File: config.mk
export PLATFORM = ihp-sg13g2
export DESIGN_NAME = button_conditioner
export DESIGN_NICKNAME = d
export VERILOG_FILES = /design/src/rtl/stopwatch_pkg.sv /design/src/rtl/debounce_channel.sv /design/src/rtl/button_conditioner.sv
export SDC_FILE = /design/constraint.sdc
export NUM_CORES = 1
export LEC_CHECK = 0
export ABC_AREA = 1
export BUFFER_PORTS_ARGS = -buffer_cell sg13g2_buf_2
export CAP_MARGIN = 15
export CORE_ASPECT_RATIO = 0.6
export CORE_MARGIN = 20
export CORE_UTILIZATION = 46
export DETAILED_ROUTE_END_ITERATION = 8
export GPL_TIMING_DRIVEN = 0
export SYNTH_ARGS = -nofsm -noshare
export SYNTH_HDL_FRONTEND = slang
export SYNTH_SLANG_ARGS = --single-unit
File: constraint.sdc
create_clock -name clk -period 3.7 [get_ports clk]
set_clock_uncertainty 0.15 [all_clocks]
set_input_delay 0.37 -clock clk [delete_from_list [all_inputs] [get_ports clk]]
set_output_delay 0.37 -clock clk [all_outputs]
set_load 0.01 [all_outputs]
File: src/rtl/stopwatch_pkg.sv
// Shared types and default constants for the stopwatch input front end.
// Holds the debounce state encoding and the default timing constants.
package stopwatch_pkg;

   typedef enum logic [1:0] {
      IDLE,
      PRESS_WAIT,
      PRESSED,
      RELEASE_WAIT
   } db_state_t;

   localparam int DEBOUNCE_CYCLES_DEF = 1000000;
   localparam int HOLD_CYCLES_DEF     = 200000000;
   localparam int CNT_W_DEF           = 20;

   // The debounced level is implied by the state: high only in PRESSED/RELEASE_WAIT.
   function automatic logic state_level(db_state_t s);
      return (s == PRESSED) || (s == RELEASE_WAIT);
   endfunction

endpackage

File: src/rtl/debounce_channel.sv
// One input channel: 2-FF synchroniser, mismatch counter and debounce FSM.
// Outputs the debounced level db and a one-cycle rise flag on each accepted press.
module debounce_channel
   import stopwatch_pkg::*;
#(
   parameter int DEBOUNCE_CYCLES = DEBOUNCE_CYCLES_DEF,
   parameter int CNT_W           = CNT_W_DEF
) (
   input  logic clk,
   input  logic reset,
   input  logic raw,
   output logic db,
   output logic rise
);

   localparam logic [CNT_W-1:0] CNT_LAST = CNT_W'(DEBOUNCE_CYCLES - 1);

   if ((DEBOUNCE_CYCLES < 2) || ((64'(1) << CNT_W) <= 64'(DEBOUNCE_CYCLES))) begin : g_bad_params
      $error("debounce_channel: DEBOUNCE_CYCLES must be >= 2 and fit in CNT_W bits");
   end

   logic             sync1;
   logic             sync2;
   db_state_t        state;
   db_state_t        state_next;
   logic [CNT_W-1:0] cnt;
   logic [CNT_W-1:0] cnt_next;
   logic             rise_next;

   always_ff @(posedge clk) begin
      if (reset) begin
         sync1 <= 1'b0;
         sync2 <= 1'b0;
      end else begin
         sync1 <= raw;
         sync2 <= sync1;
      end
   end

   always_ff @(posedge clk) begin
      if (reset) begin
         state <= IDLE;
         cnt   <= '0;
         rise  <= 1'b0;
      end else begin
         state <= state_next;
         cnt   <= cnt_next;
         rise  <= rise_next;
      end
   end

   // Any cycle where the synchronised value agrees with db clears the count,
   // so a glitch shorter than DEBOUNCE_CYCLES never reaches the flip.
   always_comb begin
      state_next = state;
      cnt_next   = '0;
      rise_next  = 1'b0;
      case (state)
         IDLE: begin
            if (sync2) begin
               state_next = PRESS_WAIT;
               cnt_next   = CNT_W'(1);
            end
         end
         PRESS_WAIT: begin
            if (!sync2) begin
               state_next = IDLE;
            end else if (cnt == CNT_LAST) begin
               state_next = PRESSED;
               rise_next  = 1'b1;
            end else begin
               cnt_next = cnt + 1'b1;
            end
         end
         PRESSED: begin
            if (!sync2) begin
               state_next = RELEASE_WAIT;
               cnt_next   = CNT_W'(1);
            end
         end
         RELEASE_WAIT: begin
            if (sync2) begin
               state_next = PRESSED;
            end else if (cnt == CNT_LAST) begin
               state_next = IDLE;
            end else begin
               cnt_next = cnt + 1'b1;
            end
         end
         default: state_next = IDLE;
      endcase
   end

   assign db = state_level(state);

endmodule

File: src/rtl/button_conditioner.sv
// Board-input front end: debounces start/stop/reset buttons and the up switch.
// Optional long-hold clear on the reset button is built with STOPWATCH_HOLD_EN.
module button_conditioner
   import stopwatch_pkg::*;
#(
   parameter int DEBOUNCE_CYCLES = DEBOUNCE_CYCLES_DEF,
   parameter int CNT_W           = CNT_W_DEF,
   parameter int HOLD_CYCLES     = HOLD_CYCLES_DEF
) (
   input  logic clk,
   input  logic reset,
   input  logic btn_start_raw,
   input  logic btn_stop_raw,
   input  logic btn_reset_raw,
   input  logic sw_up_raw,
   output logic start_pulse,
   output logic stop_pulse,
   output logic reset_pulse,
   output logic up_level,
   output logic clear_all_pulse
);

   logic start_db;
   logic start_rise;
   logic stop_db;
   logic stop_rise;
   logic reset_db;
   logic reset_rise;
   logic sw_db;
   logic sw_rise;

   debounce_channel #(.DEBOUNCE_CYCLES(DEBOUNCE_CYCLES), .CNT_W(CNT_W)) u_start (
      .clk   (clk),
      .reset (reset),
      .raw   (btn_start_raw),
      .db    (start_db),
      .rise  (start_rise)
   );

   debounce_channel #(.DEBOUNCE_CYCLES(DEBOUNCE_CYCLES), .CNT_W(CNT_W)) u_stop (
      .clk   (clk),
      .reset (reset),
      .raw   (btn_stop_raw),
      .db    (stop_db),
      .rise  (stop_rise)
   );

   debounce_channel #(.DEBOUNCE_CYCLES(DEBOUNCE_CYCLES), .CNT_W(CNT_W)) u_reset (
      .clk   (clk),
      .reset (reset),
      .raw   (btn_reset_raw),
      .db    (reset_db),
      .rise  (reset_rise)
   );

   debounce_channel #(.DEBOUNCE_CYCLES(DEBOUNCE_CYCLES), .CNT_W(CNT_W)) u_sw (
      .clk   (clk),
      .reset (reset),
      .raw   (sw_up_raw),
      .db    (sw_db),
      .rise  (sw_rise)
   );

   // Masked events are dropped outright: reset beats stop, stop beats start.
   always_ff @(posedge clk) begin
      if (reset) begin
         start_pulse <= 1'b0;
         stop_pulse  <= 1'b0;
         reset_pulse <= 1'b0;
         up_level    <= 1'b0;
      end else begin
         reset_pulse <= reset_rise;
         stop_pulse  <= stop_rise & ~reset_rise;
         start_pulse <= start_rise & ~stop_rise & ~reset_rise;
         up_level    <= sw_db;
      end
   end

`ifdef STOPWATCH_HOLD_EN
   localparam int              HOLD_W    = $clog2(HOLD_CYCLES + 2);
   localparam logic [HOLD_W-1:0] HOLD_LAST = HOLD_W'(HOLD_CYCLES);

   logic [HOLD_W-1:0] hold_cnt;

   // The counter parks one past HOLD_LAST so the clear fires once per press.
   always_ff @(posedge clk) begin
      if (reset) begin
         hold_cnt        <= '0;
         clear_all_pulse <= 1'b0;
      end else begin
         clear_all_pulse <= reset_db && (hold_cnt == HOLD_LAST);
         if (!reset_db) begin
            hold_cnt <= '0;
         end else if (hold_cnt <= HOLD_LAST) begin
            hold_cnt <= hold_cnt + 1'b1;
         end
      end
   end
`else
   if (HOLD_CYCLES < 1) begin : g_bad_hold
      $error("button_conditioner: HOLD_CYCLES must be >= 1");
   end

   assign clear_all_pulse = 1'b0;
`endif

   logic unused_db;
   assign unused_db = ^{start_db, stop_db, reset_db, sw_rise};

endmodule

# Word-level counts from Yosys, hierarchy flattened
# Cells that the tools add are included.
classes:
  addsub: 4
  eq_ne: 32
  mux: 55
  bitwise: 11
  n_reduce_logical: 12
op_table:
  columns: ["operator", "count"]
  rows:
  - ["$pmux 20 s4", 4]
  - ["$mux 20", 12]
  - ["$add 20x1->20 const B", 4]
  - ["$eq 20x20->1 const B", 4]
  - ["$mux 2", 24]
  - ["$pmux 2 s4", 4]
  - ["$eq 2x2->1 const B", 8]
  - ["$reduce_and 4->1", 4]
  - ["$ne 3x1->1 const B", 4]
  - ["$ne 3x3->1 const B", 4]
  - ["$mux 1", 11]
  - ["$reduce_or 3->1", 3]
  - ["$eq 2x1->1 const B", 4]
  - ["$logic_not 2->1", 4]
  - ["$ne 2x1->1 const B", 4]
  - ["$ne 2x2->1 const B", 4]
  - ["$not 1->1", 8]
  - ["$and 1x1->1", 3]
  - ["$logic_or 1x1->1", 1]
word_totals:
  reg_bits: 103
  input_bits: 6
  output_inout_bits: 5
  wordCells: 137

# Logic depth before layout (Yosys ltp)
# Gate-level depths: netlist of the first run.
logic_depth:
  word_depth: 4
  ltp_mapped: 15
  ltp_nobuf: 15

# Cells and area by module
# A second synthesis of the first run with hierarchy kept.
hier_totals:
  cells_unflattened: 520
  area_unflattened_um2: 8596.6
by_module_without_submodules:
  columns: ["module", "n_inst", "cells_per_inst", "area_each_um2", "seq_area_each_um2"]
  rows:
  - ["debounce_channel (u_reset ...)", 2, 126, 2066.6, 1224.7]
  - ["debounce_channel (u_sw)", 1, 125, 2079.3, 1224.7]
  - ["debounce_channel (u_start)", 1, 127, 2070.2, 1224.7]
  - ["button_conditioner", 1, 16, 313.9, 196.0]

# Least setup slack after synthesis of the first run
# Ideal clock, no wire load.
synth_path:
  kind: "register to register"
  from: "reg u_sw.cnt[0]"
  to: "reg u_sw.cnt[19]"
  setup_ns: 0.119
  arrival_time_ns: 1.505
  required_ns: 3.431
  setup_slack_ns: 1.926
  stages_incl_launch_ff: 14
  n_path_buf: 0
  synth_period_minus_slack_ns: 1.774
  cell_sequence: "dfrbpq_1 -> nand3_1 -> nor2b_2 -> nand2_2 -> nor2b_2 -> nand3_1 -> nor2b_2 -> nand3_1 -> nor3_2 -> nand3_1 -> nor3_2 -> and2_1 -> nor2_2 -> nor2_2"
synth_via:
  elab_chain_len: 4
  elab_cells_between_ends: 6
  cone_classes: "add/sub: 1; eq/ne: 1; mux: 4"
synth_lines:
  columns: ["element", "line", "source"]
  rows:
  - ["start: declaration", "debounce_channel.sv:26", "logic [CNT_W-1:0] cnt;"]
  - ["start signal: assignment", "debounce_channel.sv:47", "cnt <= cnt_next;"]
  - ["$add 20x1->20 or $eq 20x20->1 (tied branches)", null, null]
  - ["$mux 20 *", "debounce_channel.sv:68, debounce_channel.sv:84", null]
  - ["$mux 20 (on tied branches)", "debounce_channel.sv:82, debounce_channel.sv:66", null]
  - ["$pmux 20 s4 *", "debounce_channel.sv:58", "case (state)"]
# Every way passes the cells marked *; elsewhere a longest branch is shown, timed or not.
# A chain may end at the register's enable or synchronous reset.

# Final worst setup path of the first run
layout_path:
  from: "reg u_sw.cnt[0]"
  to: "reg u_sw.cnt[18]"
# The elaborated chain is that of the path after synthesis.

==> results of run 1 <==
## placed cells by master (no fill, tap or decap), types with 13 or more instances in the layout
| cell type | n |
|---|---|
| sg13g2_a21oi_1 | 15 |
| sg13g2_buf_16 | 16 |
| sg13g2_dfrbpq_1 | 103 |
| sg13g2_inv_1 | 82 |
| sg13g2_nand2_1 | 32 |
| sg13g2_nand3_1 | 19 |
| sg13g2_nor2_1 | 93 |
| sg13g2_nor3_1 | 65 |
| sg13g2_nor3_2 | 13 |
| sg13g2_tiehi | 103 |
## flip-flops by register name, indices dropped and copies added (netlist names), 2 cells and up
signal and cells:
u_reset.cnt 20, u_start.cnt 20, u_stop.cnt 20, u_sw.cnt 20, u_reset.state 2, u_start.state 2, u_stop.state 2, u_sw.state 2
## layout make-up
type | instances | area [um2] | area share [%]
sequential | 103 | 5050 | 50.6
tie | 104 | 755 | 7.57
timing repair buffer | 13 | 109 | 1.09
clock inverter | 9 | 49.0 | 0.491
inverter | 74 | 405 | 4.06
multi-input combinational | 311 | 2810 | 28.1
buffer | 7 | 50.8 | 0.510
clock buffer | 17 | 749 | 7.52
## critical path, stage by stage, from the launching register on
cell and delay, ns:
sg13g2_dfrbpq_1 0.22, sg13g2_nand3_1 0.14, sg13g2_nor2b_2 0.10, sg13g2_nand2_2 0.08
sg13g2_nor2b_2 0.12, sg13g2_nand3_1 0.14, sg13g2_nor2b_2 0.11, sg13g2_nand3_1 0.16
sg13g2_nor3_2 0.15, sg13g2_nand3_1 0.18, sg13g2_nor3_2 0.17, sg13g2_nand2_1 0.08
sg13g2_inv_1 0.05, sg13g2_nor2_1 0.05, sg13g2_nor3_2 0.07
## power groups by stage
| stage | logic (mW) | registers [mW] | clock network [mW] |
|---|---|---|---|
| after global routing | 0.0273 | 1.51 | 1.04 |
| after detailed placement | 0.0210 | 1.53 | 0 |
| after global placement | 0.0207 | 1.53 | 0 |
| final | 0.0225 | 1.52 | 0.976 |
| after floorplan | 0.0179 | 1.53 | 0 |
| after CTS | 0.0211 | 1.52 | 1.00 |
## layer usage
layer | vias up | global-route usage [%] | share of wire, % | wire [um]
Metal5 | - | 0 | 0.038 | 4
Metal4 | 2 | 0 | 0.34 | 36
Metal3 | 18 | 9.05 | 47 | 5000
Metal2 | 1362 | 11.4 | 52 | 5520
Metal1 | 1845 | - | - | -
## logic make-up (layout without fill, tap and decap cells)
family / after synthesis / after routing / synth area share [%]
other cells: 2 / 104 / 0.174
flops: 103 / 103 / 60.6
xor+xnor: 8 / 8 / 1.40
buf+inv: 81 / 120 / 5.47
simple gates: 281 / 281 / 29.9
compound gates: 22 / 22 / 2.40
## through the flow
step,util (%),worst slack (ns),std cells,instance area [um2],total power [mW]
2_1_floorplan,-,1.93,599,9060,1.55
3_3_place_gp,53.6,1.68,607,9130,1.55
3_5_place_dp,53.8,1.60,612,9170,1.55
4_1_cts,58.5,1.58,638,9970,2.54
5_1_grt,58.5,1.33,638,9970,2.58
6_report,58.5,1.60,638,9970,2.51
## worst min path at each step
stage / endpoint / depth (start not counted)
floorplan: start_pulse$_SDFF_PP0_ / 1
global placement: start_pulse$_SDFF_PP0_ / 1
detailed placement: u_start.sync2$_SDFF_PP0_ / 1
CTS: u_start.sync1$_SDFF_PP0_ / 2
global route: u_start.sync1$_SDFF_PP0_ / 2
finish: u_start.sync1$_SDFF_PP0_ / 2
==> results, run 1 <==
- The highest net fanout along the worst path is 5.
- For this run, the number of Yosys warnings is 1.
- The level count of the clock H-tree is 4.
- The flow ran to the end, but the final reports show violations.
- Hold timing on the final database bottoms out at a slack of approximately 0.074 ns.
- The quantity of I/O buffers inserted on ports is 8.
- The initial antenna violation count is 0.
- The number of buffers inserted for hold repair after clock tree synthesis is 0.
- The wire length of the first global-routing pass is 18600 um.
- TritonCTS built the clock tree.
- The starting density of the core is between 40% and 50%.
- The vertical die dimension is around 140 um.
- The classification of the worst-slack hold path is in2reg.
- The site row count is 26.
- The internal portion of total power is around 2.2 mW.
- In this run the most critical hold path is launched from btn_start_raw.
- The final reports fail on max-fanout violations.
- The shortest period the worst path allows is 2.10 ns.
- The headroom to the max-slew limit is approximately nine tenths.
- The share of total power consumed by net switching is 13.6%.
- The placeable core area is 0.0170 mm2.
- The final period utilization is between 50% and 60%.
- The buffer levels on the longest clock path is 2.
- The count of final setup violators is 0.
- The well tap count is 0.
- The number of inserted filler cells in the final layout is approximately 890.
- The initial detailed-routing violation count is 99.
- The share of total power dissipated in sequential elements is between 60% and 70%.
- The clock network fraction of total power is between 30 and 40%.
- The highest attainable clock frequency is around 480 MHz.
- The startpoint class of the critical path is a flop.
- The floorplan die area is 0.0308 mm2.
- The mean routed wirelength per cell is approximately 17 um.
- The number of global-route vias before repair is 3522.
- The post-cts sizing count is 0.
- Wires add up to between 10000 and 15000 um.
- After the last flow step, the layout net total stands at ~640.
- The master cell of the clock root buffer is sg13g2_buf_8.
- Clock tree synthesis inserted a total of 17 buffers.
- The max-slew violation count came to 0.
- The clock edge transition at the registers on the reported setup and hold paths is 0.03 ns.
- The minimum setup slack among reg-to-reg paths is about 1.6 ns.
- The switching component of the power is between 0.3 and 0.4 mW.
- The wire-length estimate of the detail-placed layout is just over 8000 um.
- For this run the aggregate overflow at the end of global routing stands at 0.
- The max-fanout violation count is 1.
- The area share of the leading cell type in the synthesized netlist is approximately three fifths.
- The clock reaches the later pin of the worst-skew pair after 0.29 ns.
- Power spread over the standard cell area amounts to roughly 250 mW/mm2.
- For the pin with the worst max-slew slack, the measured transition is 0.267 ns.
- The via-per-instance ratio is slightly above 5.
- The endpoint of the most critical setup path is u_sw.cnt[18]$_SDFF_PP0_.
- The number of remaining DRC errors is 0.
- The fraction of layout cells with a size suffix above 1 is 8.46%.
- The final weighted congestion in routability-driven placement is roughly 0.46.
- The TritonCTS sink count is 103.
- The analysis attributes to cell leakage a power of around 490 nW.
- Yosys instantiated no cell more often than sg13g2_dfrbpq_1.
- The combinational share of power is less than 1%.
- The number of maximum-capacitance violations is 0.
- The first detailed-routing pass took 4 iterations.
- The repair_antennas step left the layout with diodes totalling 0.
- The largest voltage drop on the vdd net is approximately 2600 uV.
- The final hold violation count is 0.
- The critical path starts at u_sw.cnt[0]$_SDFF_PP0_.
- Once detail routing completed, the nets flagged for antenna violations numbered 0.
- The sort of element at the end of the critical path is a flop.
- Setup repair after global routing left no endpoint under its margin.
- The arrival time of data at the critical path endpoint is about 2.1 ns.
- Entering global routing, the biggest net connects 17 pins.
- The worst register-to-register path ends at u_sw.cnt[18]$_SDFF_PP0_.
- The number of distinct library cells after synthesis is 23.
- The largest area contributor in the netlist is sg13g2_dfrbpq_1.
- The required time of the critical path is approximately 3.7 ns.
- Summing the sequential cell areas from Yosys gives between 60% and 70% of the chip area.
- In this run, synthesis produced a sequential element count of around 100.
- Counting every instance in the synthesized netlist gives 497.
- After synthesis, the mean cell area works out to roughly 17 um2.
- The area of the mapped netlist is 0.00832 mm2.
- Summed over all failing endpoints, the final setup total negative slack is 0 ns.
- The critical register-to-register path startpoint is u_sw.cnt[0]$_SDFF_PP0_.
- The depth of the worst register-to-register path is 14.
- The total routing resource utilization after global routing is 5.07%.
- The number of placed I/O pins is 11.
- The number of vias in the routed layout is approximately 3200.
- The die is between 200 and 250 um wide.
- After synthesis, the cell types taking the most area are sg13g2_dfrbpq_1, sg13g2_nor2_1, sg13g2_nor3_1.
- The count of buffers added by post-CTS timing repair for setup is 0.
- For this run, the leading register cell type out of synthesis is sg13g2_dfrbpq_1.
- The critical path is of the reg2reg type.
- The area growth from synthesis to layout is 19.8%.
- Ranked by instance count, the synthesized netlist is headed by sg13g2_dfrbpq_1, sg13g2_nor2_1, sg13g2_inv_1, sg13g2_nor3_1, sg13g2_nand2_1.
No activity file was read; power rests on OpenSTA's default activity.
==> run 2, diff against run 1 <==
--- a/config.mk
+++ b/config.mk
@@ -13,6 +13,7 @@
 export CORE_UTILIZATION = 46
 export DETAILED_ROUTE_END_ITERATION = 8
 export GPL_TIMING_DRIVEN = 0
+export PLACE_DENSITY = 0.67
 export SYNTH_ARGS = -nofsm -noshare
 export SYNTH_HDL_FRONTEND = slang
 export SYNTH_SLANG_ARGS = --single-unit
==> constraint.sdc (replaced) <==
create_clock -name clk -period 1.7 [get_ports clk]
set_clock_uncertainty 0.15 [all_clocks]
set_input_delay 0.17 -clock clk [delete_from_list [all_inputs] [get_ports clk]]
set_output_delay 0.17 -clock clk [all_outputs]
set_load 0.01 [all_outputs]
==> run 2 against run 1 <==
The run ends with max-fanout violations, negative setup slack unresolved. Design area rose by 13%. Worst hold slack better by 0.028 ns. Sequential power up 120%. Sequential share of layout area fell by 5.8 points. Critical path depth up 2. Sequential cell count unchanged. Fmax rose by 15%. Total power rose by 120%. Setup slack got worse by 1.7 ns. Final cell count is 21% higher. Die area did not move. Critical path type unchanged.
==> results, run 2 (synthesis gave the netlist of run 1 again) <==
- Port buffering added 8 buffers.
- The pin count of the biggest net entering global routing is 17.
- The number of nets in the final layout is between 700 and 800.
- Global routing used roughly 6.4% of the available tracks across all layers.
- The worst register-to-register path has a depth of 16.
- In the routed design, unresolved DRC markers number 0.
- The master cell of the clock root buffer is sg13g2_buf_8.
- The initialized floorplan defines 26 standard-cell rows.
- The analysis attributes to cell leakage a power of 419 nW.
- STA puts the critical path data arrival time at around 1.8 ns.
- The insertion delay of the later-clocked pin in the worst-skew pair is roughly 0.3 ns.
- After routing the design area is about 0.011 mm2.
- The sum of net half-perimeters after detailed placement is between 8000 and 9000 um.
- In the layout the commonest cells are sg13g2_buf_1, sg13g2_tiehi, sg13g2_dfrbpq_1.
- The number of vias in the routed layout is ~3800.
- The first global-routing pass estimated between 20000 and 25000 um of wire.
- The minimum setup slack among reg-to-reg paths is -0.12 ns.
- The count of placed standard cells in the final layout, fillers left out is 772.
- The post-route netlist has ~18% of its cells at a drive strength greater than 1.
- The max-slew violation count is 0.
- The placeable core area is around 0.017 mm2.
- The TritonCTS sink count is about 100.
- The highest attainable clock frequency is between 500 and 600 MHz.
- Once detail routing completed, the nets flagged for antenna violations numbered 0.
- The initial antenna violation count is 0.
- For this block, the initial DRC count from the detailed router was 174.
- Leaving out fill and tap cells, the most frequent cell in the layout is sg13g2_buf_1.
- The measured slew at the worst slew-check pin is between 0.2 and 0.3 ns.
- Clock-pin slew was measured on the worst setup and hold paths at 0.03 ns.
- At the worst endpoint, the required time is approximately 1.7 ns.
- The number of maximum-capacitance violations is 0.
- The routed length on Metal3 is ~5800 um.
- For hold timing, the worst endpoint is start_pulse$_SDFF_PP0_.
- The number of inserted filler cells in the final layout is between 800 and 900.
- Setup repair after global routing could not meet its margin everywhere.
- The buffer levels on the longest clock path is 2.
- The starting density of the core is a little under 50%.
- The path class of the tightest hold or removal check is reg2reg.
- The flow inserted 0 tap cells.
- The power density normalized to cell area is slightly below 500 mW/mm2.
- The max-fanout violation count is 1.
- The checks that failed: max-fanout violations, negative setup slack.
- Summed over all layers, the routed wires come to roughly 14000 um.
- The type of the worst setup path is reg2reg.
- The total overflow left after global routing is 0.
- In this run the vertical extent of the chip is 144 um.
- STA classifies the critical path startpoint as a flop.
- TritonCTS built the clock tree.
- The final hold violation count came to 0.
- In this run the cell area measured after placement is around 0.0092 mm2.
- Measured against its own limit, the worst slew margin works out to between 80% and 90%.
- The number of global-route vias before repair is 4048.
- Of all nets on the critical path, the largest fanout is 4.
- The length of the first detailed-routing pass in iterations is 4.
- The level count of the clock H-tree is 4.
- The area growth from synthesis to layout is 35.7%.
- The run finished, with violations left.
- At the end of routability-driven placement, the weighted congestion stood at ~0.46.
- The number of placed I/O pins is 11.
- After detailed routing, the average wire length per cell comes to around 18 um.
- The die span in x is between 200 and 250 um.
- The endpoint of the worst register-to-register path is u_reset.cnt[19]$_SDFF_PP0_.
- After detailed routing, the number of vias per cell comes to 4.97.
- Along the worst hold path, the cell count comes to 1.
- The floorplan step defined a die boundary enclosing 0.0308 mm2.
- The worst path in the final design needs a cycle of 1.82 ns, including I/O delays and setup.
- The number of placed instances, taps included, is 612.
- The largest voltage drop on the vdd net is between 8000 and 9000 uV.
- The routed length on Metal4 is about 320 um.
- The count of final setup violators is 15.
- The final worst slack is -0.121 ns.
- The worst setup path is captured at a flop.
- The wire length on Metal2 is about 7800 um.
- The final period utilization is 107%.
- In this run the most critical hold path is launched from u_stop.rise$_SDFF_PP0_.
- The number of antenna diodes in the final layout is 0.
- The number of buffers created by CTS is 17.
- The critical register-to-register path startpoint is u_reset.cnt[1]$_SDFF_PP0_.
[run 2: changes by cell type in the layout (fill, tap and decap cells not counted), moves of 11 or more]
cell,delta
sg13g2_nor3_1,-15
sg13g2_buf_1,+113
sg13g2_inv_2,+11
sg13g2_nor2_2,+18
sg13g2_nor2_1,-18
sg13g2_nor3_2,+15
sg13g2_inv_1,-12
sg13g2_buf_2,+14
[run 2: cell type report]
cell class	instances	area [um2]	area share, %
repair buffers	142	1140	10.1
flip-flops and latches	103	5060	44.8
multi-input cells	311	3020	26.7
inverters	74	430	3.81
tie cells	104	755	6.68
clock buffers	22	786	6.96
plain buffers	7	50.8	0.450
clock inverters	9	49.0	0.434
[run 2: what timing repair did]
action	in CTS	in global routing
resized for setup	20	60
setup buffers	175	42
pin swaps	36	48
setup endpoints to repair	23	54
endpoints found under the hold margin	8	0
hold buffers	5	0
[run 2: metrics by stage]
| stage | util, % | worst slack (ns) | setup TNS (ns) | power, mW | hold slack (ns) |
|---|---|---|---|---|---|
| floorplan | - | -0.0578 | -0.180 | 3.37 | 0.0846 |
| global placement | 53.7 | -0.291 | -3.97 | 3.38 | 0.0963 |
| detailed placement | 53.9 | -0.377 | -5.22 | 3.38 | 0.0986 |
| CTS | 66.3 | -0.144 | -1.95 | 5.58 | 0.100 |
| global route | 66.3 | -0.276 | -3.53 | 5.66 | 0.113 |
| finish | 66.3 | -0.121 | -0.956 | 5.54 | 0.103 |
[run 2: how the worst max path moves through the flow]
stage | startpoint | end | slack, ns | cells past startpoint
after global routing | u_reset.cnt[0]$_SDFF_PP0_ | u_reset.cnt[19]$_SDFF_PP0_ | -0.28 | 16
after detailed placement | u_stop.cnt[0]$_SDFF_PP0_ | u_stop.cnt[19]$_SDFF_PP0_ | -0.38 | 10
after CTS | u_reset.cnt[2]$_SDFF_PP0_ | u_reset.cnt[19]$_SDFF_PP0_ | -0.14 | 16
after global placement | u_start.cnt[0]$_SDFF_PP0_ | u_start.cnt[19]$_SDFF_PP0_ | -0.29 | 11
final | u_reset.cnt[1]$_SDFF_PP0_ | u_reset.cnt[19]$_SDFF_PP0_ | -0.12 | 16
after floorplan | u_sw.cnt[0]$_SDFF_PP0_ | u_sw.cnt[19]$_SDFF_PP0_ | -0.06 | 13
[run 2: per-layer routing]
metal	track usage [%]	vias to the layer above	part of all wire, %
Metal1	-	2113	-
Metal2	16.2	1658	56
Metal3	9.90	61	42
Metal4	0.170	2	2.3
Metal5	0	-	0.21
[run 2: worst max-delay path, cell delays in order, from the launching register on]
cell and delay [ns]:
sg13g2_dfrbpq_2 0.19, sg13g2_nand3_1 0.13, sg13g2_nor2b_2 0.09, sg13g2_nand2_2 0.07, sg13g2_nor2b_2 0.08, sg13g2_nand3_1 0.13
sg13g2_nor2b_2 0.10, sg13g2_nand2_2 0.06, sg13g2_inv_2 0.04, sg13g2_nand2_2 0.05, sg13g2_nor3_2 0.10, sg13g2_nand3_1 0.10
sg13g2_buf_4 0.10, sg13g2_nor3_2 0.13, sg13g2_nand2_2 0.07, sg13g2_nand2_1 0.04, sg13g2_nor2b_1 0.08
[run 2: report_power, final]
group	internal, mW	total [mW]	switching (mW)
combinational	0.0189	0.0605	0.0416
clock	1.46	2.18	0.725
sequential	3.30	3.30	0.00411
==> run 3, diff against run 2 <==
--- a/config.mk
+++ b/config.mk
@@ -12,7 +12,6 @@
 export CORE_MARGIN = 20
 export CORE_UTILIZATION = 46
 export DETAILED_ROUTE_END_ITERATION = 8
-export GPL_TIMING_DRIVEN = 0
 export PLACE_DENSITY = 0.67
 export SYNTH_ARGS = -nofsm -noshare
 export SYNTH_HDL_FRONTEND = slang
==> run 3 against run 2 <==
The flow still finishes with violations (max-fanout violations, negative setup slack). Critical endpoint is now u_start.cnt[19]$_SDFF_PP0_. Register-to-register slack is essentially flat. Non-clock buffer count decreased by 47. Critical path type unchanged. Routed wire length shrank 13%. Largest cell class unchanged. Fmax hardly changed.
==> results, run 3 (synthesis gave the netlist of run 1 again) <==
- The utilization after layout is 63.6%.
- The clock edge transition at the registers on the reported setup and hold paths is 0.03 ns.
- Input and output buffers added on the ports amount to 9.
- The final worst slack is -0.122 ns.
- The first detailed-routing pass ran for 4 iterations.
- The final hold violation count is 0.
- The fraction of layout cells with a size suffix above 1 is approximately an eighth.
- The floorplan die area is just over 0.03 mm2.
- At the end of the flow, the number of nets in the layout was between 700 and 800.
- Summed over all layers, the global routing overflow is 0.
- The pin count of the biggest net entering global routing is 17.
- The number of remaining DRC errors is 0.
- Setup repair after global routing could not meet its margin everywhere.
- Leaving out fill and tap cells, the most frequent cell in the layout is sg13g2_tiehi.
- The routed wire length is about 12000 um.
- The initial antenna violation count is 0.
- The final reports fail on max-fanout violations, negative setup slack.
- The master cell of the clock root buffer is sg13g2_buf_8.
- The floorplan step set the die height to about 140 um.
- The finished layout holds just over 700 standard cells, fillers aside.
- The power density normalized to cell area is 510 mW/mm2.
- The library cells used most frequently in the layout, excluding fill and tap cells, are sg13g2_tiehi, sg13g2_dfrbpq_1, sg13g2_nor2_1, sg13g2_buf_1, sg13g2_inv_1.
- The first global-routing pass estimated around 20000 um of wire.
- The max-fanout violation count came to 1.
- The mean routed wirelength per cell is 16.8 um.
- TritonCTS built the clock tree.
- The highest net fanout along the worst path is 4.
- Dividing the detail-routed via count by the number of cells gives ~4.9.
- The tightest min-delay check is of the reg2reg type.
- The reported leakage power is 443 nW.
- Buffers inserted during clock tree synthesis total 17.
- The site row count is 26.
- The number of placed I/O pins is 11.
- The critical path starts at u_start.cnt[1]$_SDFF_PP0_.
- The run finished, with violations left.
- The startpoint class of the critical path is a flop.
- The core region is ~0.017 mm2.
- The starting density of the core is 48.9%.
- The worst setup path is captured at a flop.
- The headroom to the max-slew limit is about nine tenths.
- The level count of the clock H-tree is 4.
- The well tap count is 0.
- The clock reaches the later pin of the worst-skew pair after 0.30 ns.
- At the end of routability-driven placement, the weighted congestion stood at between 0.4 and 0.5.
- Derived from the worst setup path, the maximum achievable clock frequency is 549 MHz.
- The max-slew violation count is 0.
- After layout, the worst path uses 107% of the clock period.
- The die span in x is approximately 210 um.
- The clock passes through at most 2 buffers.
- The placed cell count is approximately 630.
- The measured slew at the worst slew-check pin is between 0.2 and 0.25 ns.
- The count of nets left with antenna violations after detail routing is 0.
- Global routing consumed, over all layers together, ~5.4% of the routing resources.
- The number of maximum-capacitance violations is 0.
- The number of vias in the routed layout is approximately 3600.
- The setup slack at placement is -0.0709 ns.
- The smallest clock period supported by the final layout is computed as ~1.8 ns.
- The area growth from synthesis to layout is 30.1%.
- The depth of the worst register-to-register path is 10.
- STA puts the critical path data required time at ~1.7 ns.
- The number of global-route vias before repair was roughly 3700.
- The initial detailed-routing violation count is around 150.
- The critical register-to-register path startpoint is u_start.cnt[1]$_SDFF_PP0_.
- The TritonCTS sink count is roughly 100.
- Adding up every negative setup slack in the final design gives -0.612 ns.
- In this run the critical register-to-register path is captured at u_start.cnt[19]$_SDFF_PP0_.
- The count of final setup violators is 10.
- The type of the worst setup path is reg2reg.
- The arrival time of data at the critical path endpoint is approximately 1.8 ns.
- The final antenna diode count is 0.
- The minimum setup slack among reg-to-reg paths is -0.12 ns.
- After legalization and detailed placement, the total HPWL measured 8260 um.
- The endpoint of the most critical setup path is u_start.cnt[19]$_SDFF_PP0_.
- The largest voltage drop on the vdd net is roughly 5700 uV.
-- run 3: cell count changes in the layout (fill, tap and decap cells not counted), moves of 7 or more --
cell           delta
sg13g2_inv_1      +7
sg13g2_nor3_1     +8
sg13g2_nor3_2     -8
sg13g2_nor2_2     -9
sg13g2_inv_2      -7
sg13g2_buf_1     -41
sg13g2_nor2_1     +9
sg13g2_buf_2      -8
-- run 3: repair_timing --
action | 4_1_cts | 5_1_grt
endpoints found under the setup margin | 6 | 24
gates resized for setup | 3 | 36
endpoints found under the hold margin | 6 | 0
pin swaps | 10 | 22
hold buffers | 6 | 0
setup buffers | 38 | 26
-- run 3: how the worst min path moves through the flow --
stage / startpoint / endpoint / slack (ns) / cells past startpoint
6_report: u_sw.sync1$_SDFF_PP0_ / u_sw.sync2$_SDFF_PP0_ / 0.11 / 1
5_1_grt: u_sw.sync1$_SDFF_PP0_ / u_sw.sync2$_SDFF_PP0_ / 0.11 / 1
4_1_cts: u_sw.sync1$_SDFF_PP0_ / u_sw.sync2$_SDFF_PP0_ / 0.11 / 1
3_5_place_dp: u_sw.sync1$_SDFF_PP0_ / u_sw.sync2$_SDFF_PP0_ / 0.1 / 1
3_3_place_gp: u_sw.sync1$_SDFF_PP0_ / u_sw.sync2$_SDFF_PP0_ / 0.1 / 1
2_1_floorplan: u_stop.rise$_SDFF_PP0_ / start_pulse$_SDFF_PP0_ / 0.08 / 1
-- run 3: cell type report --
cell class                 count  area (um2)
clock inverter                 9        49.0
clock buffer                  21         778
tie                          104         755
sequential                   103        5060
timing repair buffer         102         853
fill                         847        6210
multi-input combinational    311        2900
inverter                      74         425
-- run 3: metrics by stage --
step / total power, mW / instance area [um2] / hold WS, ns
after global placement: 3.38 / 9340 / 0.0982
after CTS: 5.55 / 10600 / 0.107
after floorplan: 3.37 / 9070 / 0.0846
final: 5.52 / 10800 / 0.107
after detailed placement: 3.38 / 9340 / 0.0989
after global routing: 5.65 / 10800 / 0.114
-- run 3: worst max-delay path, cell delays in order (launching register included) --
cell             delay, ns
sg13g2_dfrbpq_1       0.19
sg13g2_nand2_2        0.08
sg13g2_nor3_2         0.09
sg13g2_nand4_1        0.18
sg13g2_nor3_2         0.12
sg13g2_nand4_1        0.22
sg13g2_nor3_2         0.13
sg13g2_nand3_1        0.15
sg13g2_nor3_2         0.19
sg13g2_nand3_1        0.12
sg13g2_a21oi_1        0.09
-- run 3: report_power, final --
| group | internal, mW | switching (mW) |
|---|---|---|
| clock network | 1.45 | 0.709 |
| logic | 0.0199 | 0.0408 |
| registers | 3.30 | 0.00379 |
| total | 4.77 | 0.753 |
-- run 3: layer usage --
layer   up-vias  routed length (um)  GRT usage (%)
Metal5        -                   0              0
Metal4        0                 221              0
Metal3       45                5100           8.80
Metal2     1491                6810           13.4
Metal1     2015                   -              -
